$ cat src/rtl/fetch_unit_pkg.sv
// Shared definitions for the instruction fetch front end: FSM encoding,
// default widths and the bit layout of a queued instruction entry.
package fetch_unit_pkg;

    typedef enum logic [1:0] {
        ST_IDLE  = 2'd0,
        ST_WAIT  = 2'd1,
        ST_DRAIN = 2'd2
    } fetch_state_t;

    localparam int DEF_ADDR_W  = 64;
    localparam int DEF_INSTR_W = 32;
    localparam int DEF_PID_W   = 20;
    localparam int DEF_TID_W   = 16;
    localparam int DEF_CNT_W   = 64;
    localparam int DEF_QDEPTH  = 4;

    // Entry layout, LSB first: tid | pid | is64Bit | address | instruction
    function automatic int entry_off_pid(input int tidW);
        return tidW;
    endfunction

    function automatic int entry_off_mode(input int pidW, input int tidW);
        return tidW + pidW;
    endfunction

    function automatic int entry_off_addr(input int pidW, input int tidW);
        return tidW + pidW + 1;
    endfunction

    function automatic int entry_off_instr(input int addrW, input int pidW, input int tidW);
        return tidW + pidW + 1 + addrW;
    endfunction

    function automatic int entry_width(input int instrW, input int addrW, input int pidW, input int tidW);
        return instrW + addrW + pidW + tidW + 1;
    endfunction

endpackage

$ cat src/rtl/fetch_queue.sv
// Small synchronous FIFO holding fetched instruction entries; flush empties it
// in one cycle and the head entry is presented combinationally.
module fetch_queue #(
    parameter int WIDTH = 8,
    parameter int DEPTH = 4,
    localparam int CNT_W = $clog2(DEPTH) + 1
) (
    input  logic             clock_i,
    input  logic             reset_i,
    input  logic             push_i,
    input  logic [WIDTH-1:0] data_i,
    input  logic             pop_i,
    input  logic             flush_i,
    output logic [WIDTH-1:0] data_o,
    output logic             full_o,
    output logic             empty_o,
    output logic [CNT_W-1:0] count_o
);

    localparam int PTR_W = $clog2(DEPTH);

    logic [WIDTH-1:0] r_mem [DEPTH];
    logic [PTR_W-1:0] r_wrPtr;
    logic [PTR_W-1:0] r_rdPtr;
    logic [CNT_W-1:0] r_count;
    logic             w_doPush;
    logic             w_doPop;

    assign full_o   = (r_count == CNT_W'(DEPTH));
    assign empty_o  = (r_count == '0);
    assign count_o  = r_count;
    assign data_o   = r_mem[r_rdPtr];
    assign w_doPop  = pop_i && !empty_o;
    assign w_doPush = push_i && (!full_o || w_doPop);

    always_ff @(posedge clock_i or negedge reset_i) begin
        if (!reset_i) begin
            r_wrPtr <= '0;
            r_rdPtr <= '0;
            r_count <= '0;
        end else if (flush_i) begin
            r_wrPtr <= '0;
            r_rdPtr <= '0;
            r_count <= '0;
        end else begin
            if (w_doPush) r_wrPtr <= r_wrPtr + 1'b1;
            if (w_doPop)  r_rdPtr <= r_rdPtr + 1'b1;
            case ({w_doPush, w_doPop})
                2'b10:   r_count <= r_count + 1'b1;
                2'b01:   r_count <= r_count - 1'b1;
                default: r_count <= r_count;
            endcase
        end
    end

    // Storage carries data only, so it is left out of reset.
    always_ff @(posedge clock_i) begin
        if (w_doPush && !flush_i) r_mem[r_wrPtr] <= data_i;
    end

endmodule

$ cat src/rtl/fetch_unit.sv
// Instruction fetch: walks the PC, issues one outstanding memory read at a
// time, queues returned words with their tags and hands them to decode.
module fetch_unit
    import fetch_unit_pkg::*;
#(
    parameter int addressWidth            = DEF_ADDR_W,
    parameter int instructionWidth        = DEF_INSTR_W,
    parameter int PidSize                 = DEF_PID_W,
    parameter int TidSize                 = DEF_TID_W,
    parameter int instructionCounterWidth = DEF_CNT_W,
    parameter int queueDepth              = DEF_QDEPTH,
    parameter logic [addressWidth-1:0] resetVector = '0
) (
    input  logic                               clock_i,
    input  logic                               reset_i,
    input  logic                               enable_i,
    input  logic                               stall_i,
    input  logic                               redirect_i,
    input  logic [addressWidth-1:0]            redirectAddress_i,
    input  logic                               is64Bit_i,
    input  logic [PidSize-1:0]                 pid_i,
    input  logic [TidSize-1:0]                 tid_i,
    output logic                               memReq_o,
    output logic [addressWidth-1:0]            memAddress_o,
    input  logic                               memAck_i,
    input  logic [instructionWidth-1:0]        memData_i,
    output logic                               enable_o,
    output logic [instructionWidth-1:0]        instruction_o,
    output logic [addressWidth-1:0]            instructionAddress_o,
    output logic                               is64Bit_o,
    output logic [PidSize-1:0]                 instructionPid_o,
    output logic [TidSize-1:0]                 instructionTid_o,
    output logic [instructionCounterWidth-1:0] instructionMajId_o
);

    localparam int ENTRY_W   = entry_width(instructionWidth, addressWidth, PidSize, TidSize);
    localparam int OFF_PID   = entry_off_pid(TidSize);
    localparam int OFF_MODE  = entry_off_mode(PidSize, TidSize);
    localparam int OFF_ADDR  = entry_off_addr(PidSize, TidSize);
    localparam int OFF_INSTR = entry_off_instr(addressWidth, PidSize, TidSize);
    localparam int QCNT_W    = $clog2(queueDepth) + 1;

    localparam logic [addressWidth-1:0] ALIGN_MASK    = ~addressWidth'(2'b11);
    localparam logic [addressWidth-1:0] LOW_WORD_MASK = addressWidth'({32{1'b1}});

    fetch_state_t                     r_state;
    fetch_state_t                     w_nextState;
    logic [addressWidth-1:0]          r_pc;
    logic [addressWidth-1:0]          r_memAddr;
    logic [instructionCounterWidth-1:0] r_majId;
    logic                             r_enable;
    logic [instructionWidth-1:0]      r_instr;
    logic [addressWidth-1:0]          r_instrAddr;
    logic                             r_mode;
    logic [PidSize-1:0]               r_pid;
    logic [TidSize-1:0]               r_tid;
    logic [instructionCounterWidth-1:0] r_majIdOut;

    logic                             w_issue;
    logic                             w_push;
    logic                             w_pop;
    logic [addressWidth-1:0]          w_pcInc;
    logic [addressWidth-1:0]          w_pcNext;
    logic [ENTRY_W-1:0]               w_pushData;
    logic [ENTRY_W-1:0]               w_head;
    logic                             w_full;
    logic                             w_empty;
    logic [QCNT_W-1:0]                w_count;

    assign w_pcInc    = r_pc + addressWidth'(4);
    // In 32-bit mode the upper word stays zero and the low word wraps.
    assign w_pcNext   = is64Bit_i ? w_pcInc : (w_pcInc & LOW_WORD_MASK);
    assign w_pushData = {memData_i, r_memAddr, is64Bit_i, pid_i, tid_i};
    assign w_pop      = !w_empty && enable_i && !stall_i && !redirect_i;

    always_comb begin
        w_nextState = r_state;
        w_issue     = 1'b0;
        w_push      = 1'b0;
        case (r_state)
            ST_IDLE: begin
                if (enable_i && !redirect_i && (int'(w_count) < queueDepth)) begin
                    w_issue     = 1'b1;
                    w_nextState = ST_WAIT;
                end
            end
            ST_WAIT: begin
                if (memAck_i) begin
                    w_push      = !redirect_i && (!w_full || w_pop);
                    w_nextState = ST_IDLE;
                end else if (redirect_i) begin
                    w_nextState = ST_DRAIN;
                end
            end
            ST_DRAIN: begin
                if (memAck_i) w_nextState = ST_IDLE;
            end
            default: w_nextState = ST_IDLE;
        endcase
    end

    always_ff @(posedge clock_i or negedge reset_i) begin
        if (!reset_i) begin
            r_state   <= ST_IDLE;
            r_pc      <= resetVector;
            r_memAddr <= '0;
        end else begin
            r_state <= w_nextState;
            if (redirect_i)  r_pc <= redirectAddress_i & ALIGN_MASK;
            else if (w_push) r_pc <= w_pcNext;
            if (w_issue)     r_memAddr <= r_pc;
        end
    end

    fetch_queue #(
        .WIDTH (ENTRY_W),
        .DEPTH (queueDepth)
    ) u_queue (
        .clock_i (clock_i),
        .reset_i (reset_i),
        .push_i  (w_push),
        .data_i  (w_pushData),
        .pop_i   (w_pop),
        .flush_i (redirect_i),
        .data_o  (w_head),
        .full_o  (w_full),
        .empty_o (w_empty),
        .count_o (w_count)
    );

    // Decode-facing registers: loaded on pop, held otherwise.
    always_ff @(posedge clock_i or negedge reset_i) begin
        if (!reset_i) begin
            r_enable    <= 1'b0;
            r_instr     <= '0;
            r_instrAddr <= '0;
            r_mode      <= 1'b0;
            r_pid       <= '0;
            r_tid       <= '0;
            r_majIdOut  <= '0;
            r_majId     <= '0;
        end else begin
            r_enable <= w_pop;
            if (w_pop) begin
                r_instr     <= w_head[OFF_INSTR +: instructionWidth];
                r_instrAddr <= w_head[OFF_ADDR +: addressWidth];
                r_mode      <= w_head[OFF_MODE];
                r_pid       <= w_head[OFF_PID +: PidSize];
                r_tid       <= w_head[0 +: TidSize];
                r_majIdOut  <= r_majId;
                r_majId     <= r_majId + 1'b1;
            end
        end
    end

    assign memReq_o             = (r_state != ST_IDLE);
    assign memAddress_o         = r_memAddr;
    assign enable_o             = r_enable;
    assign instruction_o        = r_instr;
    assign instructionAddress_o = r_instrAddr;
    assign is64Bit_o            = r_mode;
    assign instructionPid_o     = r_pid;
    assign instructionTid_o     = r_tid;
    assign instructionMajId_o   = r_majIdOut;

endmodule

$ cat config.mk
export PLATFORM = ihp-sg13g2
export DESIGN_NAME = fetch_unit
export DESIGN_NICKNAME = d
export VERILOG_FILES = /design/src/rtl/fetch_unit_pkg.sv /design/src/rtl/fetch_queue.sv /design/src/rtl/fetch_unit.sv
export SDC_FILE = /design/constraint.sdc
export NUM_CORES = 1
export LEC_CHECK = 0
export BUFFER_PORTS_ARGS = -buffer_cell sg13g2_buf_4
export CORE_MARGIN = 22
export CORE_UTILIZATION = 55
export CTS_BUF_LIST = sg13g2_buf_2
export CTS_CLUSTER_SIZE = 8
export DETAILED_ROUTE_END_ITERATION = 7
export PLACE_DENSITY = 0.88
export SETUP_SLACK_MARGIN = 0.2
export SYNTH_ARGS = -nofsm -noshare
export SYNTH_HDL_FRONTEND = slang
export SYNTH_SLANG_ARGS = --single-unit
$ cat constraint.sdc
create_clock -name clock_i -period 1.95 [get_ports clock_i]
set_input_delay 0.2925 -clock clock_i [delete_from_list [all_inputs] [get_ports clock_i]]
set_output_delay 0.2925 -clock clock_i [all_outputs]
set_load 0.02 [all_outputs]
# == After elaboration in Yosys (flattened, before gate mapping) ==
# Memory sizes are Yosys's and may differ from the RTL's. A register that Yosys moved wholly into a read port is not among the register bits.
# Index checks and enable logic that the tools add are counted.
# W data, S select, Z words.
# totals
output_inout_bits,263
mem_bits_ro,0
ram_bits,532
latch_bits,0
n_memories,1
elab_cells,69
ff_bits,266
input_bits,139
# op_classes
eq_ne,8
multipliers,0
add_sub_neg,6
shift,0
n_reduce_logical,24
n_bitwise,0
order_cmp,1
n_mux,20
div_mod_pow,0
# memory_table
name,words,width,read_ports,rd_clocked_by_memory_dff,wr,line_no,rtl
u_queue.r_mem,4,133,1,1,1,fetch_queue.sv:22,logic [WIDTH-1:0] r_mem [DEPTH];
# op_table
cell,count
$mux W64,3
$add A64 B1 Y64 const B,1
$add A64 B3 Y64 const B,1
$mux W2,8
$logic_and A1 B1 Y1,9
$reduce_bool A2 Y1,4
$mux W1,6
$pmux W2 S3,1
$pmux W3 S2,1
$logic_not A1 Y1,5
$add A2 B1 Y2 const B,2
$eq A2 B1 Y1 const B,2
$eq A2 B2 Y1 const B,2
$ne A2 B2 Y1 const B,2
$add A3 B1 Y3 const B,1
$eq A3 B3 Y1 const B,1
$logic_not A3 Y1,1
$lt A3 B3 Y1 const B,1
$mux W3,1
$ne A3 B3 Y1 const B,1
$reduce_and A3 Y1,1
$reduce_bool A3 Y1,1
$sub A3 B1 Y3 const B,1
$logic_not A2 Y1,1
$logic_or A1 B1 Y1,2

# == Longest topological paths before layout ==
# Gate-level depths: netlist of run 1.
# depth
depth_word,13
mapped_depth,13
ltp_nobuf,6

# == By module ==
# A second synthesis of run 1 with hierarchy kept.
# hier_totals
cells_unflattened,2717
area_unflattened_um2,73994.0
# by_module_without_submodules
module,instances,cells_each,area_each_um2,seq_area_each_um2
fetch_queue,1,1353,43420.4,26405.0
fetch_unit,1,1364,30573.6,19007.7

# == Least setup slack after synthesis of run 1 ==
# OpenSTA, ideal clock, no wires.
# synth_path
path_kind,input to register
start,input redirect_i
end,memory u_queue.r_mem[2][100] in the netlist's numbering
setup_ps,122
arrival_time_ps,1528
t_required_ps,1828
cell_stages,13
path_buffers,7
setup_slack_ps,300
cell_sequence,buf_4 nand2b_1 buf_4 or2_1 buf_1 a21o_1 buf_2 nor2_1 and2_1 buf_2 buf_2 buf_4 mux2_1
# synth_via
elab_chain_len,10
word_cells_on_any_way,12
cone_classes,mux: 4; reduce/logical: 8
# synth_lines
item,line_no,rtl
from (decl),fetch_unit.sv:18,"input logic redirect_i,"
$logic_not A1 Y1 *,"fetch_queue.sv:58, fetch_unit.sv:74, fetch_unit.sv:89",
$logic_and A1 B1 Y1,fetch_unit.sv:74,assign w_pop = !w_empty && enable_i && !stall_i && !redirect_i;
$logic_or A1 B1 Y1,fetch_unit.sv:89,w_push = !redirect_i && (!w_full || w_pop);
$logic_and A1 B1 Y1,fetch_unit.sv:89,
$mux W1,fetch_unit.sv:88,if (memAck_i) begin
$mux W1,fetch_unit.sv:80,case (r_state)
$logic_and A1 B1 Y1,fetch_queue.sv:34,assign w_doPush = push_i && (!full_o || w_doPop);
$logic_and A1 B1 Y1 *,fetch_queue.sv:58,if (w_doPush && !flush_i) r_mem[r_wrPtr] <= data_i;
$mux W1 *,fetch_queue.sv:58,
$mux W1 (not written as such) *,fetch_queue.sv:58,
to (decl),fetch_queue.sv:22,
# Mark *: on every way between the ends. The rest lies on a longest branch, timed or not.

# == Worst setup path after layout of run 1 ==
# layout_path
start,register r_pc[11]
end,register r_pc[33]
# layout_via
elab_chain_len,4
# layout_lines
item,line_no,rtl
from (decl),fetch_unit.sv:48,logic [addressWidth-1:0] r_pc;
from (signal assigned),fetch_unit.sv:105,r_pc <= resetVector;
from (signal assigned),fetch_unit.sv:109,if (redirect_i) r_pc <= redirectAddress_i & ALIGN_MASK;
from (signal assigned),fetch_unit.sv:110,else if (w_push) r_pc <= w_pcNext;
$add A64 B3 Y64,fetch_unit.sv:70,assign w_pcInc = r_pc + addressWidth'(4);
$mux W64,fetch_unit.sv:72,assign w_pcNext = is64Bit_i ? w_pcInc : (w_pcInc & LOW_WORD_MASK);
$mux W64,fetch_unit.sv:110,
$mux W64,fetch_unit.sv:109,
# Every way passes these cells. The select of a mux whose other input is x is not followed.
# A chain may end at the register's enable or synchronous reset.

==> flow_summary_export.csv, run 1 <==
group,metric,value,unit
synth,synth-compound-area-share,1.376,%
hold_path,hold_end,"r_pc[19]$_DFFE_PN0P_",
clock_tree,cts_buffer_depth,4,
route,ant_nets,0,
run_status,violations,"fanout limit",
floorplan,die-area,166600,um2
final_layout,final_core_util,68.16,%
clock_tree,htreeDepth,5,
floorplan,die_h,408.2,um
synth,synthXorXnorAreaFrac,2.009,%
timing,tightest_slew,0.3934,ns
worst_setup_path,rr_worst_depth,9,
placed_design,place_area,83340,um2
synth,yosys.area_share.simple,4.832,%
clock_tree,cts_buffers,251,
timing,maxSlewViolCount,0,
timing,fanout_violations,1,
hold_path,hp-class,"in -> reg",
hold_path,hp-start,"redirectAddress_i[19]",
timing,rsz0062_at_grt,"true",
floorplan,rows,96,
floorplan,io_pins,402,
synth,synth_warnings,1,
placed_design,placedCellCount,3709,
timing,clock_skew,0.09874,ns
timing,fin_ws,0.1975,ns
worst_setup_path,rrSetupSlack,0.20,ns
timing,fmax,570.6,MHz
synth,synth_area,72960,um2
synth,synth_mux_area_share,26.26,%
timing,period_share,89.87,%
route,drt_iter0_markers,1915,
worst_setup_path,arrival,2.37,ns
timing,max_slew_margin,84.31,%
global_routing,grt_start_max_net_pins,17,
pwr,leakage,3392,nW
global_routing,antenna_found_initial,3,
synth,yosysUniqueCellTypes,34,
placed_design,hpwl,105700,um
synth,synth_comb_area_leader,"multiplexers",
global_routing,grt_pass1_vias,27650,
global_routing,grtUsageTotal,11.14,%
synth,avgSynthCellArea,26.36,um2
route,route.detailed.drc,0,
worst_setup_path,rr_endpoint,"r_pc[33]$_DFFE_PN0P_",
placed_design,place_congestion,0.5385,
worst_setup_path,cp-start-kind,"register",
placed_design,portBuffers,395,
route,routed_wl,154900,um
route,wire_per_inst,36.05,um
timing,post-route-min-period,1.752,ns
worst_setup_path,worstSetupPathType,"reg -> reg",
placed_design,pre_cts_ws,-0.09207,ns
final_layout,drive_above_1_share,20.35,%
synth,seq_area_frac_synth,61.57,%
clock_tree,clock_sinks,917,
timing,timing.setup.tns,0,ns
floorplan,die_w,408.2,um
timing,setup_viol,0,
final_layout,stdcell_area,89990,um2
route,vias,26600,
timing,hold_viol,0,
worst_setup_path,r2r-start,"r_pc[11]$_DFFE_PN0P_",
final_layout,final_cells,4296,
clock_tree,cts_tree,"built",
route,dr.pass1.iters,5,
global_routing,overflow,0,
floorplan,taps,0,
final_layout,fin_nets,4329,
hold_path,whs_path_depth,4,
clock_tree,clk_pin_slew,0.06,ns
run_status,outcome,"finished with violations",
pwr,power_density,505.2,nW/um2
floorplan,core_area,132000,um2
worst_setup_path,endpoint_kind,"register",
final_layout,area_growth,23.35,%
final_layout,final_cell_mix,"dfrbpq_1, mux2_1, tiehi",
clock_tree,clkLatencyLatePin,0.81,ns
worst_setup_path,critPathRequiredTime,2.57,ns
pwr,ir_drop,7.048,mV
worst_setup_path,crit_fanout,6,
global_routing,grt_pass1_wl,216000,um
final_layout,layout_commonest_cell,"dfrbpq_1",
route,viasPerCell,6.192,
clock_tree,cts-root-buf,"buf_2",
synth,ys_seq_elements,917,
floorplan,start_util,55.26,%
synth,syn_inst,2768,
run,maxCapViolations,0,
## flip-flops by register name (all words and copies together) (netlist names)
register	count
enable_o	1
instructionPid_o	20
instruction_o	32
u_queue.r_mem	524
r_state	2
r_majId	64
instructionTid_o	16
instructionAddress_o	62
u_queue.r_wrPtr	2
instructionMajId_o	64
r_pc	62
u_queue.r_rdPtr	2
is64Bit_o	1
memAddress_o	62
u_queue.count_o	3
## area by class of cell
class | instances | area [um2]
flip-flops and latches | 917 | 44950
inverters | 39 | 212.3
tie cells | 528 | 3832
fillers | 5125 | 42040
diodes | 1 | 5.443
clock inverters | 97 | 557.0
clock buffers | 261 | 2368
repair buffers | 971 | 12850
multi-input cells | 1482 | 25230
## critical path, cell delays in order (launching register included)
cell and delay [ns]:
dfrbpq_1 0.26, nand4_1 0.11, buf_2 0.12, buf_2 0.10, nor4_1 0.18, buf_2 0.15
and2_1 0.20, nand4_1 0.18, xor2_1 0.16, o21ai_1 0.14
## through the flow
step | total power [mW] | hold slack (ns)
final | 45.47 | 0.1210
after global routing | 46.84 | -0.01837
after CTS | 44.96 | 0.006052
after detailed placement | 37.78 | 0.2797
after global placement | 37.54 | 0.2767
after floorplan | 34.57 | 0.2602
## worst max path at each step
stage	from	to
finish	r_pc[11]$_DFFE_PN0P_	r_pc[33]$_DFFE_PN0P_
global route	r_pc[11]$_DFFE_PN0P_	r_pc[49]$_DFFE_PN0P_
CTS	r_state[0]$_DFFE_PN0P_	u_queue.r_mem[3][116]$_DFFE_PP_
detailed placement	redirect_i	u_queue.r_mem[0][110]$_DFFE_PP_
global placement	redirect_i	u_queue.r_mem[0][105]$_DFFE_PP_
floorplan	redirect_i	u_queue.r_mem[2][100]$_DFFE_PP_
## cell usage after synthesis, drive strengths merged
cell type	number	share of area (%)
nand2b	5	0.062
nand3	67	0.83
or3	10	0.17
a21o	7	0.12
buf	328	3.6
tiehi	1	0.0099
or2	11	0.14
nor2b	13	0.16
or4	4	0.080
nand3b	5	0.087
nor2	33	0.33
inv	39	0.29
a22oi	25	0.37
and4	7	0.14
mux2	781	19
dfrbpq	917	62
tielo	1	0.0099
nand4	50	0.75
a21oi	15	0.19
a221oi	5	0.099
and3	11	0.19
mux4	131	6.8
xnor2	69	1.4
and2	19	0.24
nor4	22	0.40
nand2	76	0.76
xor2	32	0.64
nor3	36	0.50
o21ai	48	0.60
## logic make-up (layout without fill, tap and decap cells)
logic type,Yosys count,count (layout)
AO/OA/AOI/OAI,100,100
XOR/XNOR,101,101
buffers and inverters,367,1368
flip-flops,917,917
multiplexers,912,912
other,2,529
AND/OR/NAND/NOR,369,369
## where the power goes
part	total [mW]	switching (mW)	internal, mW
registers	31.1	1.69	29.4
clock network	7.62	4.82	2.80
logic	6.77	2.78	3.99
total	45.5	9.30	36.2
## repair_timing
| item | in CTS | in global routing |
|---|---|---|
| hold buffers | 139 | 58 |
| setup endpoints to repair | 379 | 462 |
| gates cloned | 0 | 0 |
| endpoints found under the hold margin | 381 | 104 |
| gates resized for setup | 7 | 59 |
| pin swaps | 6 | 15 |
| setup buffers | 8 | 23 |
## metal layers
layer   up-vias  wire (um)  track usage [%]
Metal2    12410      82400            27.95
Metal3     1030      62310            16.61
Metal5        -        223                0
Metal1    13110          -                -
Metal4       56       9941            1.285
Note: power is estimated with default switching activity, not from simulation.
==> run 2, diff against run 1 <==
--- a/config.mk
+++ b/config.mk
@@ -8,7 +8,6 @@
 export BUFFER_PORTS_ARGS = -buffer_cell sg13g2_buf_4
 export CORE_MARGIN = 22
 export CORE_UTILIZATION = 55
-export CTS_BUF_LIST = sg13g2_buf_2
 export CTS_CLUSTER_SIZE = 8
 export DETAILED_ROUTE_END_ITERATION = 7
 export PLACE_DENSITY = 0.88
==> run 2 against run 1 <==
The flow still finishes with violations (fanout limit). Critical path depth rose by 1. Fmax grew 3.4%. Power rose by 25%. Via count decreased by 6.6%. Largest cell class unchanged.
==> flow_summary_export.csv, run 2 (synthesis results as in run 1) <==
group,metric,value,unit
floorplan,start_util,55.26,%
clock_tree,htreeDepth,5,
worst_setup_path,crit_fanout,8,
worst_setup_path,critical_path.cell_chain,"dlygate4sd3_1 > buf_4 > nand3_1 > a21o_2 > nor2_1 > and2_1 > buf_8 > buf_4 > buf_2 > mux2_1",
timing,fmax,590.2,MHz
route,routed_wl,145600,um
pwr,ir_drop,22.90,mV
floorplan,core_area,132000,um2
final_layout,n_antenna_cell,0,
final_layout,fillerInstances,4886,
clock_tree,clock_sinks,917,
clock_tree,cts_tree,"built",
final_layout,area_growth,25.70,%
timing,rsz0062_at_grt,"true",
worst_setup_path,worstSetupPathType,"in -> reg",
pwr,power_density,620.9,nW/um2
timing,fanout_violations,1,
placed_design,portBuffers,395,
timing,period_share,86.89,%
timing,hold_slack,0.07264,ns
final_layout,multi_input_comb_area,25210,um2
clock_tree,clk_pin_slew,0.02,ns
clock_tree,cts-root-buf,"buf_16",
global_routing,grtUsageTotal,11.08,%
placed_design,hpwl,105700,um
placed_design,place_area,83340,um2
route,wire_per_inst,37.21,um
route,route.detailed.drc,0,
clock_tree,clkLatencyLatePin,0.40,ns
route,vias,24850,
final_layout,final_cell_mix,"dfrbpq_1, mux2_1, tiehi",
floorplan,taps,0,
final_layout,drive_above_1_share,19.04,%
final_layout,largest_reg_flops,524,
route,viasPerCell,6.352,
clock_tree,cts_buffers,164,
timing,tightest_slew,0.3815,ns
route,ant_nets,0,
worst_setup_path,slowest_stage,"dlygate4sd3_1",
run,maxCapViolations,0,
timing,maxSlewViolCount,0,
global_routing,grt_pass1_wl,214300,um
placed_design,place_congestion,0.5385,
clock_tree,cts_buffer_depth,4,
floorplan,io_pins,402,
final_layout,fin_nets,4039,
route,drt_iter0_markers,1455,
timing,post-route-min-period,1.694,ns
final_layout,seqCellArea,44920,um2
final_layout,layout_commonest_cell,"dfrbpq_1",
timing,clock_skew,0.008919,ns
route,dr.pass1.iters,5,
worst_setup_path,crit_top_cell,"buf_4",
pwr,leakage,3412,nW
global_routing,grt_start_max_net_pins,17,
floorplan,die_w,408.2,um
final_layout,stdcell_area,91710,um2
timing,timing.setup.tns,0,ns
global_routing,grt_pass1_vias,26660,
worst_setup_path,crit_path_max_incr_delay,0.39,ns
timing,setup_viol,0,
run_status,outcome,"finished with violations",
worst_setup_path,endpoint_kind,"register",
worst_setup_path,critPathRequiredTime,2.22,ns
worst_setup_path,arrival,1.97,ns
hold_path,hp-class,"in -> reg",
run_status,violations,"fanout limit",
global_routing,overflow,0,
floorplan,die-area,166600,um2
floorplan,die_h,408.2,um
worst_setup_path,cp-start-kind,"input pin",
final_layout,largest-register,"u_queue.r_mem",
timing,max_slew_margin,84.79,%
global_routing,antenna_found_initial,0,
timing,hold_viol,0,
floorplan,rows,96,
run 2: metal layers:
metal,wire length [um],track usage [%],share of wire (%)
Metal2,80240,28.39,55
Metal3,60280,16.63,41
Metal5,84,0,0.058
Metal4,4964,0.5362,3.4
run 2: worst max-delay path: cells and delay by family:
kind	cells	cell delay [ns]
simple gates	3	0.38
buf+inv	5	0.89
mux	1	0.19
compound gates	1	0.20
run 2: power breakdown:
group	internal [mW]	total (mW)	switching [mW]
Combinational	3.77	6.41	2.64
Sequential	29.6	31.3	1.66
Clock	13.2	19.2	6.00
run 2: worst paths after layout:
check	start	endpoint	slack [ns]	depth (start not counted)
worst max-delay path	memAck_i	u_queue.r_mem[2][82]$_DFFE_PP_	0.26	10
worst min-delay path	redirectAddress_i[6]	r_pc[6]$_DFFE_PN0P_	0.07	3
worst max register to register	r_majId[10]$_DFFE_PN0P_	r_majId[56]$_DFFE_PN0P_	0.26	9
worst min register to register	u_queue.r_mem[3][36]$_DFFE_PP_	u_queue.r_mem[3][36]$_DFFE_PP_	0.28	2
max in group asynchronous	reset_i	memAddress_o[23]$_DFFE_PN0P_	1.13	5
min in group asynchronous	reset_i	instruction_o[7]$_DFFE_PN0P_	0.20	2
run 2: layout make-up:
cell class	count	area share (%)
multi-input combinational	1482	27.49
clock buffer	178	8.780
timing repair buffer	768	10.33
sequential	917	48.98
tie	528	4.178
inverter	39	0.2315
run 2: what timing repair did:
action | 4_1_cts | 5_1_grt
setup buffers | 8 | 15
hold endpoints to repair | 1 | 2
gates resized for setup | 5 | 20
pin swaps | 4 | 9
cloned | 0 | 0
hold buffers | 1 | 1
setup endpoints to repair | 374 | 192
run 2: through the flow:
stage | setup slack, ns | utilization [%] | power (mW) | cells
2_1_floorplan | 0.2997 | - | 34.57 | 3294
3_3_place_gp | -0.04625 | 63.12 | 37.54 | 3709
3_5_place_dp | -0.09207 | 63.12 | 37.78 | 3709
4_1_cts | 0.2109 | 69.30 | 57.05 | 3896
5_1_grt | 0.1683 | 69.46 | 58.38 | 3912
6_report | 0.2557 | 69.46 | 56.94 | 3912
